## config.mk

```make
export PLATFORM = ihp-sg13g2
export DESIGN_NAME = vram_arbiter
export DESIGN_NICKNAME = d
export VERILOG_FILES = /design/src/rtl/vram_arbiter.sv
export SDC_FILE = /design/constraint.sdc
export NUM_CORES = 1
export LEC_CHECK = 0
export ABC_AREA = 1
export BUFFER_PORTS_ARGS = -buffer_cell sg13g2_buf_2
export CAP_MARGIN = 40
export CORE_UTILIZATION = 38
export DETAILED_ROUTE_END_ITERATION = 10
export GPL_ROUTABILITY_DRIVEN = 0
export HOLD_SLACK_MARGIN = 0.12
export PLACE_DENSITY = 0.68
export SLEW_MARGIN = 30
export SYNTH_ARGS = -nofsm -noshare
export SYNTH_HDL_FRONTEND = slang
export SYNTH_SLANG_ARGS = --single-unit
```

## constraint.sdc

```tcl
create_clock -name clk -period 1.4 [get_ports clk]
set_clock_uncertainty 0.2 [all_clocks]
set_input_delay 0.07 -clock clk [delete_from_list [all_inputs] [get_ports clk]]
set_output_delay 0.07 -clock clk [all_outputs]
set_load 0.005 [all_outputs]
```

## src/rtl/vram_arbiter.sv

```systemverilog
// rtl/vram_arbiter.sv - VRAM / palette access arbiter between render fetch and CPU
// One access per cycle: combinational grant, registered issue stage, registered response valid.
module vram_arbiter #(
  parameter int MAX_WAIT = 8
) (
  input  logic        clk,
  input  logic        reset,
  input  logic        rendering,
  input  logic        r_req,
  input  logic [15:0] r_addr,
  output logic        r_gnt,
  output logic [7:0]  r_rdata,
  output logic        r_rvalid,
  input  logic        c_req,
  input  logic        c_we,
  input  logic [15:0] c_addr,
  input  logic [7:0]  c_wdata,
  output logic        c_gnt,
  output logic [7:0]  c_rdata,
  output logic        c_rvalid,
  output logic [15:0] vram_addr,
  output logic        vram_we,
  output logic [7:0]  vram_wdata,
  input  logic [7:0]  vram_rdata,
  output logic [4:0]  pal_addr,
  output logic        pal_we,
  output logic [7:0]  pal_wdata,
  input  logic [7:0]  pal_rdata
);

  localparam logic [7:0] LP_MAX_WAIT = 8'(MAX_WAIT);

  logic [7:0]  r_wait_cnt;
  logic        r_iss_valid;
  logic        r_iss_cpu;
  logic        r_iss_pal;
  logic        r_rsp_pal;

  logic        w_c_win;
  logic        w_r_win;
  logic        w_any;
  logic [13:0] w_eff;
  logic        w_pal_hit;
  logic        w_we;
  logic [7:0]  w_wdata;
  logic [4:0]  w_pal_idx;
  logic [7:0]  w_rdata;
  logic        w_unused;

  // CPU wins outright when rendering is off, when render is idle, or once it has starved long enough
  always_comb begin
    w_c_win = 1'b0;
    if (!reset && c_req) begin
      if (!rendering || !r_req || (r_wait_cnt >= LP_MAX_WAIT)) begin
        w_c_win = 1'b1;
      end
    end
  end

  assign w_r_win   = !reset && r_req && !w_c_win;
  assign w_any     = w_c_win || w_r_win;
  assign w_eff     = w_c_win ? c_addr[13:0] : r_addr[13:0];
  assign w_pal_hit = (w_eff[13:8] == 6'h3F);
  assign w_we      = w_c_win && c_we;
  assign w_wdata   = w_c_win ? c_wdata : 8'h00;

  assign r_gnt = w_r_win;
  assign c_gnt = w_c_win;

  // Sprite-palette entry 0 of each group aliases the matching background entry
  always_comb begin
    w_pal_idx = w_eff[4:0];
    if (w_pal_idx[4] && (w_pal_idx[1:0] == 2'b00)) begin
      w_pal_idx[4] = 1'b0;
    end
  end

  assign w_unused = &{1'b0, c_addr[15:14], r_addr[15:14]};

  always_ff @(posedge clk or posedge reset) begin
    if (reset) begin
      r_wait_cnt  <= 8'h00;
      r_iss_valid <= 1'b0;
      r_iss_cpu   <= 1'b0;
      r_iss_pal   <= 1'b0;
      r_rsp_pal   <= 1'b0;
      vram_addr   <= 16'h0000;
      vram_we     <= 1'b0;
      vram_wdata  <= 8'h00;
      pal_addr    <= 5'h00;
      pal_we      <= 1'b0;
      pal_wdata   <= 8'h00;
      r_rvalid    <= 1'b0;
      c_rvalid    <= 1'b0;
    end else begin
      if (c_req && !w_c_win) begin
        r_wait_cnt <= (r_wait_cnt >= LP_MAX_WAIT) ? LP_MAX_WAIT : r_wait_cnt + 8'd1;
      end else begin
        r_wait_cnt <= 8'h00;
      end

      vram_we <= 1'b0;
      pal_we  <= 1'b0;
      if (w_any) begin
        if (w_pal_hit) begin
          pal_addr  <= w_pal_idx;
          pal_we    <= w_we;
          pal_wdata <= w_wdata;
        end else begin
          vram_addr  <= {2'b00, w_eff};
          vram_we    <= w_we;
          vram_wdata <= w_wdata;
        end
      end

      r_iss_valid <= w_any && !w_we;
      r_iss_cpu   <= w_c_win;
      r_iss_pal   <= w_pal_hit;

      r_rvalid  <= r_iss_valid && !r_iss_cpu;
      c_rvalid  <= r_iss_valid && r_iss_cpu;
      r_rsp_pal <= r_iss_pal;
    end
  end

  // Memories present data one cycle after the issue stage; steer it with the registered hit bit
  assign w_rdata = r_rsp_pal ? pal_rdata : vram_rdata;
  assign r_rdata = r_rvalid ? w_rdata : 8'h00;
  assign c_rdata = c_rvalid ? w_rdata : 8'h00;

endmodule

```

Word level (Yosys, flattened, before mapping)
Index checks and enable logic that the tools add are counted.

Bits in registers: 51. Input port bits: 62. Word-level logic and storage cells: 52.

Add/sub/neg operators: 1. Order comparisons: 1. Equality and inequality tests: 1. Muxes and demuxes: 14. Bitwise gates (word level): 1. Reduce and logical (&&, ||, !) cells: 21.

Operators with widths (number): $mux 8 (6); $mux 14 (1); $logic_and 1x1->1 (9); $add 8x1->8 const B (1); $ge 8x4->1 const B (1); $mux 1 (7); $eq 6x6->1 const B (1); $logic_not 1->1 (6); $reduce_and 2->1 (2); $logic_or 1x1->1 (3); $logic_not 2->1 (1); $not 1->1 (1).

Longest topological paths before layout
Word-level depth: 9. Mapped depth: 13.

Least setup slack after synthesis
OpenSTA, ideal clock, no wires.

Path type: reg2reg. Start: register r_wait_cnt[3]. End: register pal_wdata[0]. Data arrival time: 1023 ps. Data required time: 1081 ps. Slack: 58 ps. Stages on the path, launching flop included: 13. Path buffers: 2. Clock period less this slack: 1342 ps. Path through: dfrbpq_1 > inv_2 > nand3_1 > nand2_2 > buf_8 > nand2_1 > nand2_1 > nand2_2 > nor2_2 > nand3_1 > buf_4 > nand2_2 > nand2_1.

Word-level cells in the longest chain between the ends: 8.

RTL lines: start: declaration (line 33) `logic [7:0] r_wait_cnt;`; start signal: assignment (line 97) `r_wait_cnt <= (r_wait_cnt >= LP_MAX_WAIT) ? LP_MAX_WAIT : r_wait_cnt + 8'd1;`; $ge 8x4->1 * (line 54) `if (!rendering || !r_req || (r_wait_cnt >= LP_MAX_WAIT)) begin`; $logic_or 1x1->1 * (line 54); $mux 1 * (line 54); $mux 1 * (line 53) `if (!reset && c_req) begin`; branches (longest 4 deep; another with $mux 14); end signal: assignment (line 108) `pal_wdata <= w_wdata;`; end: declaration (line 27) `output logic [7:0] pal_wdata,`.

Mark *: on every way between the ends. A chain may end at the register's enable or synchronous reset.

Final worst setup path
Start: register r_wait_cnt[3]. End: register pal_wdata[3].

The elaborated chain is that of the path after synthesis.

==> qor.yml <==
die:
  dieHeight_um: 144
  io_pins: 121
  n_tap_cell: 0
  die_area_um2: 20700
  initial_core_util: 0.392
  coreArea_um2: 11500
  fp.dieW_um: 144
  rows: 28
pwr:
  sw_frac_of_total: 0.186
  powerDensity_nw_per_um2: 432
  power_frac_comb: 0.236
  peakVddDrop_mv: 7.88
  switchingPower_mw: 0.621
  p_seq_frac: 0.608
  internal_power_mw: 2.71
  p_leak_nw: 305
  pwr-share-clk: 0.156
  total_power_mw: 3.33
routing:
  drt-initial-drc-count: 155
  drt_wl_total_um: 12600
  wl_metal2_um: 7030
  drtPass1Iterations: 4
  wl_per_cell_um: 23.2
  metal3_length_um: 5360
  vias: 2735
  top_layer_used: "Metal4"
  wl_metal4_um: 249
  viasPerCell: 5.02
  ant_nets: 0
  drc: 0
setup_path:
  reg2reg_slack_ns: -0.11
  r2r_start: "r_wait_cnt[3]"
  cp-end-kind: "flip-flop"
  start_kind: "flip-flop"
  worstPathRequired_ns: 1.31
  critical_path.startpoint: "r_wait_cnt[3]"
  critPathArrivalTime_ns: 1.42
  cp_max_fo: 8
  rr_worst_depth: 11
  critPathKind: "reg2reg"
finish:
  layout_commonest_cell: "buf_2"
  layout.nets: 608
  final_cell_mix: "buf_2, dlygate4sd3_1, nand2_2"
  drive_above_1_share: 0.426
  areaGrowthSynthToFinish_pct: 71.4
  finish.utilization: 0.672
  n_antenna_cell: 0
global_routing:
  grt_pass1_vias: 2907
  grt_overflow: 0
  antenna_found_initial: 0
  grt.total_usage: 0.0834
  grt_max_degree: 9
  grt_pass1_wl_um: 19000
synth:
  yosys_warnings: 1
  seq_area_frac_synth: 0.511
  synthFlopType: "dfrbpq_1"
  synth_seq_cells: 47
  yosysUniqueCellTypes: 22
  syn_avg_cell_area_um2: 15.7
  syn_area_um2: 4500
  synth_cells: 287
min_path:
  hold_start: "vram_addr[6]"
  holdPathStages: 2
  hold_path.class: "reg2reg"
clocking:
  cts_buffers: 9
  cts_tree: "done"
  cts_root_buf: "buf_4"
  cts_buffer_depth: 2
  numClockSinks: 47
  cts_max_level: 3
  clock_latency_ns: 0.23
  clk_pin_slew_worst_paths_ns: 0.04
timing:
  whs_ns: 0.115
  finalWorstSetupSlack_ns: -0.112
  finalHoldViolations: 0
  rsz0062_at_grt: "yes"
  period_needed_ns: 1.51
  worst_pin_slew_ns: 0.230
  drv_fanout: 0
  finalMaxSlewViolations: 0
  setup_viol_count_final: 37
  fin_crit_sh: 1.08
  worst_slew_margin_rel: 0.908
  clock.fmax_mhz: 661
  tns_ns: -2.30
flow_run:
  max_cap_violations: 0
status:
  outcome: "complete, but fails checks"
  violations: "negative setup slack"
placed_design:
  dp_hpwl_um: 8810
  portBuffers: 114
  place_ws_ns: -0.0930
final timing paths:
check | endpoint
setup / recovery | pal_wdata[3]
hold / removal | vram_addr[6]
setup reg to reg | pal_wdata[3]
hold reg to reg | vram_addr[6]
max in group asynchronous | vram_addr[6]
min in group asynchronous | vram_addr[0]
metrics by stage:
stage          area, um2  cells
2_1_floorplan       4510    288
3_3_place_gp        5860    444
3_5_place_dp        5860    444
4_1_cts             7530    543
5_1_grt             7720    545
6_report            7720    545
power by group through the flow:
stage | clock, mW | combinational, mW | sequential (mW)
floorplan | 0 | 0.208 | 2.06
global placement | 0 | 0.460 | 2.06
detailed placement | 0 | 0.470 | 2.06
CTS | 0.531 | 0.745 | 2.02
global route | 0.595 | 0.851 | 2.04
finish | 0.519 | 0.786 | 2.03
state kept, by name, summed over array words and instances (netlist names):
name,count
vram_we,1
r_rsp_pal,1
r_iss_valid,1
r_iss_cpu,1
pal_wdata,8
r_wait_cnt,4
vram_wdata,8
c_rvalid,1
pal_addr,5
r_iss_pal,1
vram_addr,14
r_rvalid,1
pal_we,1
kinds of logic (layout without fill, tap and decap cells):
logic type | after synthesis | after routing | synth area share
AND/OR/NAND/NOR | 185 | 185 | 0.353
AO/OA/AOI/OAI | 6 | 6 | 0.0121
other | 1 | 2 | 0.00161
multiplexers | 13 | 13 | 0.0524
buffers and inverters | 35 | 292 | 0.0693
flip-flops | 47 | 47 | 0.511
timing repair:
| item | 4_1_cts | 5_1_grt |
|---|---|---|
| setup buffers | 9 | 1 |
| setup endpoints to repair | 38 | 40 |
| hold buffers | 80 | 1 |
| resized for setup | 36 | 39 |
| gates cloned | 0 | 0 |
| endpoints found under the hold margin | 49 | 1 |
| pin swaps | 22 | 9 |
cell type report:
cell class,instances,area (um2)
clock inverters,1,5.44
fillers,573,3760
tie cells,2,14.5
inverters,16,96.2
flip-flops and latches,47,2300
clock buffers,9,131
repair buffers,266,3080
multi-input cells,204,2090
worst max-delay path, cell delays in order, from the launching register on:
cell      delay, ns
dfrbpq_1       0.19
inv_2          0.03
nand3_1        0.06
nand2_2        0.11
buf_8          0.11
nand2b_1       0.05
nand2_2        0.06
nor2_2         0.07
buf_2          0.11
buf_1          0.13
nand4_1        0.20
nand2_2        0.07
Yosys cell counts, types with 3 or more instances:
| library cell | instances | area [um2] |
|---|---|---|
| and2_1 | 16 | 145 |
| buf_1 | 6 | 43.5 |
| buf_2 | 7 | 63.5 |
| buf_4 | 3 | 43.5 |
| buf_8 | 3 | 70.8 |
| dfrbpq_1 | 47 | 2300 |
| inv_1 | 14 | 76.2 |
| mux2_1 | 13 | 236 |
| nand2_1 | 78 | 566 |
| nand2_2 | 17 | 185 |
| nand2b_1 | 6 | 54.4 |
| nand3_1 | 34 | 308 |
| nand3b_1 | 3 | 38.1 |
| nand4_1 | 12 | 131 |
| nor2_1 | 9 | 65.3 |
| nor2_2 | 3 | 32.7 |
| nor2b_1 | 4 | 36.3 |
| nor3_1 | 3 | 27.2 |
| o21ai_1 | 4 | 36.3 |
routing by layer:
| layer | vias up | GRT usage |
|---|---|---|
| Metal5 | - | 0 |
| Metal4 | 0 | 0.00136 |
| Metal3 | 45 | 0.125 |
| Metal2 | 1207 | 0.218 |
| Metal1 | 1483 | - |
Power figures use the tool's default switching activity.
